<file path="src/rtl/sseg_pkg.sv">
// sseg_pkg: shared constants for the seven-segment display path.
//   - Segment glyphs SEG_0..SEG_F and SEG_OFF, ordered {g,f,e,d,c,b,a},
//     active-low (common-anode display).
//   - Anode codes AN_OFF and one-cold AN_DIG0..AN_DIG3, active-low.
//   - Display words for the motion-sensor state logic (MOTION/STABLE).
package sseg_pkg;

  localparam logic [6:0] SEG_0   = 7'b1000000;
  localparam logic [6:0] SEG_1   = 7'b1111001;
  localparam logic [6:0] SEG_2   = 7'b0100100;
  localparam logic [6:0] SEG_3   = 7'b0110000;
  localparam logic [6:0] SEG_4   = 7'b0011001;
  localparam logic [6:0] SEG_5   = 7'b0010010;
  localparam logic [6:0] SEG_6   = 7'b0000010;
  localparam logic [6:0] SEG_7   = 7'b1111000;
  localparam logic [6:0] SEG_8   = 7'b0000000;
  localparam logic [6:0] SEG_9   = 7'b0010000;
  localparam logic [6:0] SEG_A   = 7'b0001000;
  localparam logic [6:0] SEG_B   = 7'b0000011;
  localparam logic [6:0] SEG_C   = 7'b1000110;
  localparam logic [6:0] SEG_D   = 7'b0100001;
  localparam logic [6:0] SEG_E   = 7'b0000110;
  localparam logic [6:0] SEG_F   = 7'b0001110;
  localparam logic [6:0] SEG_OFF = 7'b1111111;

  localparam logic [3:0] AN_OFF  = 4'b1111;
  localparam logic [3:0] AN_DIG0 = 4'b1110;
  localparam logic [3:0] AN_DIG1 = 4'b1101;
  localparam logic [3:0] AN_DIG2 = 4'b1011;
  localparam logic [3:0] AN_DIG3 = 4'b0111;

  localparam logic [15:0] SSEG_MOTION = 16'h1111;
  localparam logic [15:0] SSEG_STABLE = 16'h0000;

  // One-cold anode code for a digit index.
  function automatic logic [3:0] an_onecold(input logic [1:0] idx);
    logic [3:0] code;
    code = AN_DIG0;
    case (idx)
      2'd0:    code = AN_DIG0;
      2'd1:    code = AN_DIG1;
      2'd2:    code = AN_DIG2;
      default: code = AN_DIG3;
    endcase
    return code;
  endfunction

endpackage

</file>
<file path="src/rtl/sseg_hex_decode.sv">
// sseg_hex_decode: combinational hex nibble to seven-segment glyph.
//   nibble : 4-bit hex digit in
//   seg    : segments {g,f,e,d,c,b,a}, active-low
module sseg_hex_decode
  import sseg_pkg::*;
(
  input  logic [3:0] nibble,
  output logic [6:0] seg
);

  always_comb begin
    seg = SEG_OFF;
    case (nibble)
      4'h0: seg = SEG_0;
      4'h1: seg = SEG_1;
      4'h2: seg = SEG_2;
      4'h3: seg = SEG_3;
      4'h4: seg = SEG_4;
      4'h5: seg = SEG_5;
      4'h6: seg = SEG_6;
      4'h7: seg = SEG_7;
      4'h8: seg = SEG_8;
      4'h9: seg = SEG_9;
      4'hA: seg = SEG_A;
      4'hB: seg = SEG_B;
      4'hC: seg = SEG_C;
      4'hD: seg = SEG_D;
      4'hE: seg = SEG_E;
      default: seg = SEG_F;
    endcase
  end

endmodule

</file>
<file path="src/rtl/sseg_display_driver.sv">
// sseg_display_driver: four-digit multiplexed common-anode seven-segment
// driver with anti-ghosting blank gap and frame-boundary input latch.
//   DIGIT_PERIOD_CYCLES : cycles per digit slot (>= 2)
//   BLANK_CYCLES        : all-off cycles at slot start (0 .. period-1)
//   clk, reset          : clock, synchronous active-high reset
//   value[15:0]         : hex word; digit 0 (rightmost) = value[3:0]
//   dp_in[3:0]          : decimal-point request per digit, active-high
//   an[3:0]             : anodes, active-low, registered
//   seg[6:0]            : cathodes {g,f,e,d,c,b,a}, active-low, registered
//   dp                  : decimal-point cathode, active-low, registered
//   frame_tick          : one-cycle pulse at the start of each frame
// Optional feature: define SSEG_LZ_BLANK_EN for leading-zero blanking.
module sseg_display_driver
  import sseg_pkg::*;
#(
  parameter int DIGIT_PERIOD_CYCLES = 100_000,
  parameter int BLANK_CYCLES        = 1_000
) (
  input  logic        clk,
  input  logic        reset,
  input  logic [15:0] value,
  input  logic [3:0]  dp_in,
  output logic [3:0]  an,
  output logic [6:0]  seg,
  output logic        dp,
  output logic        frame_tick
);

  localparam int CW = (DIGIT_PERIOD_CYCLES > 2) ? $clog2(DIGIT_PERIOD_CYCLES) : 1;

  logic [CW-1:0] cnt;
  logic [1:0]    idx;
  logic [15:0]   value_q;
  logic [3:0]    dp_q;

  logic          slot_end;
  logic          frame_end;
  logic          blank;
  logic          lz_blank;
  logic [3:0]    nibble;
  logic [6:0]    glyph;
  logic [3:0]    an_d;
  logic [6:0]    seg_d;
  logic          dp_d;

  assign slot_end  = (cnt == CW'(DIGIT_PERIOD_CYCLES - 1));
  assign frame_end = slot_end && (idx == 2'd3);

  // A zero-length gap is resolved at elaboration so no always-false compare remains.
  generate
    if (BLANK_CYCLES == 0) begin : g_no_gap
      assign blank = 1'b0;
    end else begin : g_gap
      assign blank = (cnt < CW'(BLANK_CYCLES));
    end
  endgenerate

  assign nibble = value_q[idx*4 +: 4];

  sseg_hex_decode u_hex_decode (
    .nibble (nibble),
    .seg    (glyph)
  );

`ifdef SSEG_LZ_BLANK_EN
  // A digit is a leading zero when it and every higher digit are zero;
  // digit 0 is always shown.
  always_comb begin
    lz_blank = 1'b0;
    case (idx)
      2'd3:    lz_blank = (value_q[15:12] == 4'h0);
      2'd2:    lz_blank = (value_q[15:8]  == 8'h00);
      2'd1:    lz_blank = (value_q[15:4]  == 12'h000);
      default: lz_blank = 1'b0;
    endcase
  end
`else
  assign lz_blank = 1'b0;
`endif

  always_comb begin
    an_d  = AN_OFF;
    seg_d = SEG_OFF;
    dp_d  = 1'b1;
    if (!blank) begin
      dp_d = ~dp_q[idx];
      if (!lz_blank) begin
        an_d  = an_onecold(idx);
        seg_d = glyph;
      end else if (dp_q[idx]) begin
        // Blanked digit keeps its anode on only so the decimal point lights.
        an_d = an_onecold(idx);
      end
    end
  end

  always_ff @(posedge clk) begin
    if (reset) begin
      cnt        <= '0;
      idx        <= '0;
      value_q    <= '0;
      dp_q       <= '0;
      frame_tick <= 1'b0;
      an         <= AN_OFF;
      seg        <= SEG_OFF;
      dp         <= 1'b1;
    end else begin
      cnt        <= slot_end ? '0 : cnt + CW'(1);
      if (slot_end) begin
        idx <= idx + 2'd1;
      end
      if (frame_end) begin
        value_q <= value;
        dp_q    <= dp_in;
      end
      frame_tick <= frame_end;
      an         <= an_d;
      seg        <= seg_d;
      dp         <= dp_d;
    end
  end

endmodule

</file>
<file path="config.mk">
export PLATFORM = asap7
export DESIGN_NAME = sseg_display_driver
export DESIGN_NICKNAME = d
export VERILOG_FILES = /design/src/rtl/sseg_pkg.sv /design/src/rtl/sseg_hex_decode.sv /design/src/rtl/sseg_display_driver.sv
export SDC_FILE = /design/constraint.sdc
export NUM_CORES = 1
export LEC_CHECK = 0
export ABC_CLOCK_PERIOD_IN_PS = 220
export BUFFER_PORTS_ARGS = -buffer_cell BUFx2_ASAP7_75t_R
export CAP_MARGIN = 40
export CELL_PAD_IN_SITES_DETAIL_PLACEMENT = 0
export CELL_PAD_IN_SITES_GLOBAL_PLACEMENT = 1
export CORE_MARGIN = 3
export CORE_UTILIZATION = 42
export CORNER = BC
export CTS_BUF_LIST = BUFx16f_ASAP7_75t_R
export DETAILED_ROUTE_END_ITERATION = 10
export PLACE_DENSITY_LB_ADDON = 0.1
export SYNTH_ARGS = -nofsm -noshare
export SYNTH_HDL_FRONTEND = slang
export SYNTH_SLANG_ARGS = --single-unit
</file>
<file path="constraint.sdc">
# times in ps, capacitances in fF
create_clock -name clk -period 220 [get_ports clk]
set_clock_uncertainty 5 [all_clocks]
set_input_delay 22 -clock clk [delete_from_list [all_inputs] [get_ports clk]]
set_output_delay 22 -clock clk [all_outputs]
set_load 2 [all_outputs]
</file>
==> results.md, run 1 <==
* Asr flop ratio synth at 0
* Routed length per instance at 1.62 um
* Worst reg2reg path startpoint: cnt[0]
* Fin cells at between 300 and 400
* Final Hold Viols at 0
* Final instance area at approximately 44 sq um
* Layout Nets at 350
* GP Congestion at roughly 0.52
* Worst slew pin tran at slightly below 80 ps
* Initial DRC Count at 61
* Dominant cells by area after synthesis: DFFHQNx1 (43%), OAI22x1 (8.2%), INVx1 (5.5%)
* Global-route wire length before repair at 1060 um
* CP Cell Sequence: OR5x1 > BUFx3 > NOR2x1 > AND5x1 > NOR2x1 > AND2x4
* Tot Pwr at between 0.8 and 0.9 mW
* HP Class: in2reg
* Most frequent cell after synthesis: DFFHQNx1
* Synth top area share at 0.426
* Vias at ~2400
* Final period util at 0.977
* Peak per-stage delay on the critical path at roughly 42 ps
* Post-synthesis cell count at between 200 and 300
* RSZ-0062 raised after global routing: false
* Fillers at between 400 and 500
* CP max-delay cell: DFFHQNx2
* Area occupied by multi-input gates at ~17 sq um
* Top Metal Used: M5
* IR drop worst, VDD at 6.33 mV
* Syn nets at roughly 280
* Setup CP Type: reg2reg
* I/O pin total at 35
* Grt total ovfl at 0
* PwrDens at between 15000 and 20000 nW/um^2
* Post-synthesis cell area at 35.6 sq um
* Initial Util at 0.435
* M4 Routed Length at approximately 66 um
* # placed instances at 367
* Tmin final at around 210 ps
* Area of the die at 231 sq um
* Sequential area share after synthesis at 0.426
* Hold Path Origin: value[13]
* Syn_area_per_cell at 0.136 sq um
* Post-synth top area cell: DFFHQNx1
* MaxCap Viol Count at 0
* Share of post-route cells with drive strength above 1 at 0.392
* Synth top cells by count: DFFHQNx1 (52), INVx1 (45), OAI22x1 (20)
* Leak pwr at 29.3 nW
* Crit path DAT at around 240 ps
* Most used DFF post-synth: DFFHQNx1
* Residual DRC count at 0
* CTS max path bufs at 2
* Routed wire length at 640 um
* M2 wire length at approximately 290 um
* Core Rows at 33
* Worst Setup End Kind: flop
* Core Area at 81.8 sq um
* Crit-path max FO at 14
* Post-DRT Antenna Nets at 0
* Synth cell types at 32
* CP startpoint: cnt[0]
* Die Y at 15.2 um
* Fin Setup TNS at 0 ps
* Area growth, synth to finish at 24.9%
* Vias in the first global route at 2210
* CP Launch Type: flop
* Worst-path clk slew at ~11 ps
* Yosys reg bits at 52
* Largest net degree at the start of global routing at 21
* Resized Gates After CTS at 0
* GRT Util Overall at 0.0344
* Post-DP Area at a little over 40 sq um
* Post-DR vias/cell at roughly 6.0
* Req. time, crit path at 242 ps
* Clock sinks at 52
* Router iterations before antenna repair at 4
* Max_slew headroom at 0.758
* Final Max Tran Viols at 0
* HPWL after DPL at 503 um
* Status: finished, final reports clean
* Hold slack at 7.24 ps
* Ys Warns at 1
* Achievable Freq at about 4700 MHz
* # diodes at 0
* TritonCTS clock tree: done
* Crit-path most repeated cell: NOR2x1
* Die X at roughly 15 um
* Clock root buffer: BUFx16f
* DR WL M3 at roughly 260 um
* Final setup violating endpoints at 0
* Number of CTS-inserted buffers at 5
* IO buf count at 34
* Clock insertion delay at the later pin of the skew report at around 33 ps
* FF+latch area at ~15 sq um
* H-tree levels at 2
==> placed cells by master, fill, tap and decap left out <==
| cell | n |
|---|---|
| BUFx2 | 54 |
| DFFHQNx1 | 51 |
| INVx1 | 45 |
| OAI22x1 | 20 |
| NAND2x1 | 17 |
| AND2x2 | 15 |
| BUFx3 | 15 |
| AND3x1 | 13 |
| AO21x1 | 9 |
| OR3x1 | 8 |
| OA211x2 | 8 |
| NOR2x1 | 7 |
| BUFx16f | 7 |
| OR2x2 | 6 |
| AOI211x1 | 6 |
| AO221x1 | 6 |
| AND4x1 | 5 |
| OR5x1 | 4 |
| AO211x2 | 4 |
| AND5x1 | 3 |
| OAI21x1 | 3 |
| XNOR2x2 | 3 |
| XOR2x2 | 3 |
| BUFx6f | 3 |
| OR4x2 | 2 |
| OR3x4 | 2 |
| OR4x1 | 2 |
| OR2x4 | 1 |
| OA222x2 | 1 |
| AOI22x1 | 1 |
| OA21x2 | 1 |
| AND2x4 | 1 |
| MAJx2 | 1 |
| INVx2 | 1 |
| DFFHQNx2 | 1 |
==> area by class of cell <==
class / count / share of cell area
multi-input cells: 152 / 0.392
flip-flops and latches: 52 / 0.341
repair buffers: 72 / 0.128
clock buffers: 7 / 0.0505
inverters: 45 / 0.0442
well taps: 66 / 0.0433
clock inverters: 1 / 0.00131
==> sequential cells by signal, indices dropped and copies added, names as in the netlist <==
signal      cells
cnt            17
value_q        16
seg             7
an              4
dp_q            4
idx             2
dp              1
frame_tick      1
==> per-stage QoR <==
step            util  worst slack, ps
3_5_place_dp   0.498             3.38
6_report       0.544             5.06
5_1_grt        0.544            0.206
3_3_place_gp   0.498             6.90
4_1_cts        0.544             5.84
2_1_floorplan      -            -6.12
==> final timing paths <==
path	endpoint	depth (start not counted)	slack, ps
worst max register to register	cnt[16]	6	5
worst min register to register	value_q[13]	1	30
worst min-delay path	value_q[13]	4	7
worst max-delay path	cnt[16]	6	5
==> power breakdown <==
group | switching (mW) | total (mW) | internal, mW
logic | 0.0179 | 0.0385 | 0.0206
registers | 0.000856 | 0.361 | 0.360
clock network | 0.140 | 0.431 | 0.290
==> repair_timing <==
| item | 4_1_cts | 5_1_grt |
|---|---|---|
| hold buffers | 20 | 0 |
| hold endpoints to repair | 20 | 0 |
| setup buffers | 0 | 0 |
==> critical path, delay by kind of cell (launching register included) <==
| family | cells | cell delay (ps) |
|---|---|---|
| flops | 1 | 42 |
| buf+inv | 1 | 20 |
| simple gates | 5 | 140 |
==> per-layer routing <==
layer | track usage | vias up
M3 | 0.0574 | 73
M7 | 0 | -
M1 | - | 1035
M2 | 0.0794 | 1254
M5 | 0.0121 | 0
M4 | 0.0204 | 19
M6 | 0 | 0
==> cell families (layout without fill, tap and decap cells) <==
logic type      after synthesis  after routing  share of synthesized area
buf+inv                      58            125                     0.0851
simple gates                 86             86                      0.226
flops                        52             52                      0.426
compound gates               59             59                      0.232
xor+xnor                      6              6                     0.0270
fa+ha+maj                     1              1                    0.00368
Power figures use the tool's default switching activity.
==> run 2: changes to the inputs <==
CORE_UTILIZATION = 40   (was 42)
SETUP_SLACK_MARGIN = 20.0   (was not set)
SYNTH_HIERARCHICAL = 1   (was not set)
SYNTH_MINIMUM_KEEP_SIZE = 0   (was not set)
==> results.md, run 2 <==
* Status: finished with violations
* Violated checks: setup timing
* Most common cell after layout, fill and taps aside: DFFHQNx1
* Most used DFF post-synth: DFFHQNx1
* Top Metal Used: M5
* Final Hold Viols at 0
* Setup CP Type: reg2reg
* Final Max Tran Viols at 0
* Logic gate share of total power at 0.033
* Synth top area share at 0.427
* Reg2reg end: dp_q[2]
* Syn nets at between 200 and 300
* Post-layout util at 0.527
* Worst-path clk slew at approximately 11 ps
* Clock insertion delay at the later pin of the skew report at around 33 ps
* Global-route wire length before repair at 1120 um
* PwrDens at 17100 nW/um^2
* Layout Nets at roughly 360
* # diodes at 0
* Clock sinks at 52
* Syn_area_per_cell at 0.132 sq um
* Largest Register: cnt
* Max FFs per register at 17
* Area growth, synth to finish at 28.0%
* Hold path depth at 2
* Area occupied by multi-input gates at between 15 and 20 sq um
* Core Area at roughly 86 sq um
* Internal power at about 0.63 mW
* Synth cell types at 32
* Most frequent cell after synthesis: DFFHQNx1
* Worst slew pin tran at around 46 ps
* Hold slack at roughly 4 ps
* Number of CTS-inserted buffers at 5
* Routed length per instance at approximately 1.8 um
* Worst reg2reg path startpoint: cnt[1]
* MaxCap Viol Count at 0
* I/O pin total at 35
* Max_slew headroom at 0.855
* Dominant cells by area after synthesis: DFFHQNx1 (43%), NAND2x1 (8.9%), OA211x2 (8.2%)
* HP Class: in2reg
* CTS max path bufs at 2
* Core Rows at 34
* Post-synthesis cell count at between 200 and 300
* Registers with the most flip-flops: cnt: 17 flops, value_q: 16 flops, seg: 7 flops
* Clock root buffer: BUFx16f
* PnR worst setup slack at -6.39 ps
* Post-synth top area cell: DFFHQNx1
* IO buf count at 34
* Worst Setup End Kind: flop
* Achievable Freq at ~4400 MHz
* Asr flop ratio synth at 0
* Sw power at between 0.15 and 0.2 mW
* Post-DR vias/cell at 6.09
* Crit path DAT at between 200 and 250 ps
* Tmin final at between 200 and 250 ps
* M2 wire length at between 300 and 400 um
* Die X at roughly 15 um
* CP Launch Type: flop
* Initial Util at 0.412
* Final period util at 1.03
* TritonCTS clock tree: done
* Fillers at around 460
* HPWL after DPL at between 400 and 500 um
* M4 Routed Length at 46 um
* Yosys reg bits at 52
* GP Congestion at between 0.5 and 0.6
* Router iterations before antenna repair at 3
* Residual DRC count at 0
* Synth top cells by count: DFFHQNx1 (52), NAND2x1 (36), INVx1 (27)
* Area of the die at about 240 sq um
* Seq pwr share at 0.465
* Grt total ovfl at 0
* Ys Warns at 33
* Setup WS pre-CTS at -8.28 ps
* DR WL M3 at 325 um
* Share of post-route cells with drive strength above 1 at 0.472
* Initial DRC Count at 52
* Sw Share at 0.194
* Req. time, crit path at 238 ps
* GRT Util Overall at 0.0358
* H-tree levels at 2
* FF+latch area at about 15 sq um
* Die Y at ~15 um
* Worst r2r path cells at 6
* Post-synthesis cell area at 35.5 sq um
* Leak pwr at roughly 36 nW
* Vias in the first global route at between 2000 and 2500
* Vias at 2504
* RSZ-0062 raised after global routing: true
* IR drop worst, VDD at between 5 and 6 mV
* Post-DRT Antenna Nets at 0
* Most frequent cells in the layout: DFFHQNx1 (52), BUFx2 (35), BUFx3 (34), NAND2x1 (30)
* Crit-path max FO at 7
* Hold Path Origin: value[9]
* Sequential area share after synthesis at 0.427
* Routed wire length at around 740 um
* Reg2reg setup slack at -6 ps
* Worst hold endpoint: value_q[9]
* Final setup violating endpoints at 23
* Largest net degree at the start of global routing at 29
* Clock power frac at 0.502
[run 2: cell types whose count changed after synthesis, sizes merged, moves of 6 or more]
cell	previous run	this run
OAI22	20	0
OA211	8	25
NAND2	17	36
AOI211	6	0
AND3	13	22
AND2	16	9
INV	45	31
OR3	10	24
[run 2: timing repair]
action / CTS / global route
setup buffers: 5 / 7
pin swaps: 11 / 17
hold buffers: 0 / 0
gates cloned: 4 / 4
setup endpoints to repair: 31 / 37
gates resized for setup: 15 / 17
[run 2: kinds of logic after synthesis]
logic type      share of synthesized area
simple gates                        0.292
flops                               0.427
buf+inv                             0.104
compound gates                      0.146
xor+xnor                           0.0271
fa+ha+maj                         0.00369
[run 2: worst max path at each step]
stage	start	to	slack, ps	cells after the start
2_1_floorplan	cnt[0]	value_q[0]	-23	8
3_5_place_dp	cnt[4]	dp_q[1]	-8	6
4_1_cts	idx[0]	seg[3]	-1	11
6_report	cnt[1]	dp_q[2]	-6	6
5_1_grt	cnt[1]	dp_q[1]	-10	6
3_3_place_gp	idx[0]	seg[3]	-6	11
[run 2: power groups by stage]
stage	sequential [mW]	clock (mW)	combinational [mW]
2_1_floorplan	0.372	0	0.0105
5_1_grt	0.360	0.404	0.0272
3_3_place_gp	0.371	0	0.0227
3_5_place_dp	0.371	0	0.0228
6_report	0.361	0.390	0.0258
4_1_cts	0.361	0.393	0.0240
[run 2: final cells by class]
type,instances,area share
multi-input combinational,170,0.378
clock buffer,6,0.0423
sequential,52,0.333
tap,68,0.0436
clock inverter,2,0.00224
timing repair buffer,82,0.165
inverter,31,0.0349
[run 2: routing by layer]
layer  vias up  global-route usage
M1        1053                   -
M2        1347              0.0821
M3          82              0.0630
M4          22              0.0142
M5           0              0.0158
M6           0                   0
M7           -                   0
[run 2: critical path, stage by stage, from the launching register on]
cell	delay, ps
DFFHQNx1	38
OR5x1	37
OR5x1	30
OR5x2	53
BUFx6f	24
NAND2x1	8
OA211x2	20
[run 2: per-stage QoR]
step | cells | power, mW | setup TNS (ps) | instance area [sq um]
global placement | 383 | 0.394 | -83.9 | 40.7
CTS | 400 | 0.778 | -3.58 | 44.0
global route | 411 | 0.792 | -203 | 45.5
floorplan | 270 | 0.383 | -462 | 35.6
detailed placement | 383 | 0.394 | -131 | 40.7
finish | 411 | 0.776 | -94.2 | 45.5
==> run 3: changes to the inputs <==
CTS_BUF_LIST = not set   (was BUFx16f_ASAP7_75t_R)
SETUP_SLACK_MARGIN = not set   (was 20.0)
==> results.md, run 3 (same netlist as run 2, synthesis figures left out) <==
* Status: finished with violations
* Violated checks: setup timing
* PnR worst setup slack at -0.199 ps
* Peak per-stage delay on the critical path at 44 ps
* Post-DRT Antenna Nets at 0
* CP Capture Point: value_q[6]
* Internal power at just under 0.5 mW
* Layout Nets at 377
* Max_slew headroom at 0.826
* Final Max Tran Viols at 0
* # diodes at 0
* RSZ-0062 raised after global routing: true
* Router iterations before antenna repair at 4
* HPWL after DPL at 505 um
* Routed wire length at 696 um
* Final instance area at 44.5 sq um
* Registers with the most flip-flops: cnt: 17 flops, value_q: 16 flops, seg: 7 flops
* Post-DP Area at between 40 and 50 sq um
* Initial DRC Count at 45
* Worst r2r path cells at 6
* Clock insertion delay at the later pin of the skew report at 43 ps
* Grt total ovfl at 0
* CTS max path bufs at 2
* Setup CP Type: reg2reg
* Final period util at 1.00
* Clock power frac at 0.364
* Area growth, synth to finish at 25.4%
* Worst reg2reg path startpoint: cnt[4]
* Vias in the first global route at ~2300
* Sw power at approximately 0.13 mW
* FF+latch area at approximately 15 sq um
* HP Class: in2reg
* Post-layout util at 0.516
* Share of post-route cells with drive strength above 1 at 0.480
* Worst slew pin tran at around 56 ps
* Largest net degree at the start of global routing at 29
* Initial Util at 0.412
* MaxCap Viol Count at 0
* Die X at 15.4 um
* Core Area at 86.3 sq um
* Most frequent cells in the layout: BUFx2 (63), DFFHQNx1 (51), NAND2x1 (35), BUFx3 (33)
* Core Rows at 34
* CP Launch Type: flop
* # placed instances at 385
* Achievable Freq at between 4000 and 5000 MHz
* CP max-delay cell: OR5x2
* Largest Register: cnt
* Reg2reg setup slack at -0.2 ps
* Fillers at 476
* Final Hold Viols at 0
* Sw Share at 0.208
* CP startpoint: cnt[4]
* Most common cell after layout, fill and taps aside: BUFx2
* Worst-path clk slew at 34 ps
* Worst Setup End Kind: flop
* I/O pin total at 35
* Residual DRC count at 0
* Hold slack at between 3 and 4 ps
* Number of CTS-inserted buffers at 5
* CP Cell Sequence: OR5x1 > OR5x1 > OR5x2 > BUFx6f > NAND2x1 > OA211x2
* Clock root buffer: BUFx2
* Max FFs per register at 17
* Area occupied by multi-input gates at around 17 sq um
* Seq pwr share at 0.586
* H-tree levels at 2
* Routed length per instance at 1.64 um
* Req. time, crit path at ~250 ps
* Crit path DAT at between 200 and 250 ps
* Crit-path max FO at 8
* IR drop worst, VDD at between 4 and 5 mV
* Clock sinks at 52
* GP Congestion at around 0.53
* PwrDens at 13700 nW/um^2
* Tmin final at about 220 ps
* Crit-path most repeated cell: OR5x1
* Leak pwr at 33.5 nW
* Die Y at roughly 15 um
* Final setup violating endpoints at 1
* Post-DR vias/cell at 5.85
* Fin cells at 424
* GRT Util Overall at 0.0344
* Area of the die at 238 sq um
* TritonCTS clock tree: done
* Global-route wire length before repair at around 1100 um
* Reg2reg end: value_q[6]
* Vias at roughly 2500
* Logic gate share of total power at 0.050
* IO buf count at 34
==> run 3: layout make-up <==
cell class                      instances  share of cell area
Clock buffer                            8              0.0223
Inverter                               31              0.0354
Multi-Input combinational cell        169               0.380
Sequential cell                        52               0.341
Tap cell                               68              0.0445
Timing Repair Buffer                   96               0.177
==> run 3: layer usage <==
metal | wire length, um | track usage
M7 | 0 | 0
M6 | 0 | 0
M5 | 35 | 0.0149
M4 | 41 | 0.0134
M3 | 303 | 0.0606
M2 | 316 | 0.0791
==> run 3: worst min-delay path by stage <==
stage / from / slack, ps / cells past startpoint / end
global placement: value[14] / 40 / 2 / value_q[14]
CTS: value[9] / 2 / 3 / value_q[9]
finish: value[9] / 3 / 3 / value_q[9]
global route: value[8] / 0.2 / 3 / value_q[8]
floorplan: dp_in[0] / 28 / 1 / dp_q[0]
detailed placement: value[9] / 40 / 2 / value_q[9]
==> run 3: power by group through the flow <==
| stage | registers, mW | clock network (mW) | logic [mW] |
|---|---|---|---|
| 2_1_floorplan | 0.372 | 0 | 0.0105 |
| 6_report | 0.357 | 0.222 | 0.0304 |
| 3_5_place_dp | 0.371 | 0 | 0.0225 |
| 3_3_place_gp | 0.371 | 0 | 0.0226 |
| 4_1_cts | 0.357 | 0.226 | 0.0306 |
| 5_1_grt | 0.357 | 0.236 | 0.0319 |
==> run 3: what timing repair did <==
| item | 4_1_cts | 5_1_grt |
|---|---|---|
| setup buffers | 0 | 6 |
| hold endpoints to repair | 21 | 0 |
| pin swaps | 1 | 12 |
| gates resized for setup | 2 | 8 |
| hold buffers | 21 | 0 |
| setup endpoints to repair | 22 | 27 |
| gates cloned | 2 | 2 |
==> run 3: per-stage QoR <==
| step | setup slack [ps] | TNS [ps] | total power [mW] |
|---|---|---|---|
| after floorplan | -22.7 | -464 | 0.383 |
| after global placement | -2.64 | -26.1 | 0.394 |
| after detailed placement | -5.40 | -62.2 | 0.394 |
| after CTS | -4.55 | -69.9 | 0.614 |
| after global routing | -5.12 | -95.8 | 0.625 |
| final | -0.199 | -0.199 | 0.610 |
==> run 3: critical path, delay by kind of cell, from the launching register on <==
| family | cells | cell delay, ps |
|---|---|---|
| buffers and inverters | 1 | 21 |
| flip-flops | 1 | 43 |
| AND/OR/NAND/NOR | 4 | 121 |
| AO/OA/AOI/OAI | 1 | 20 |
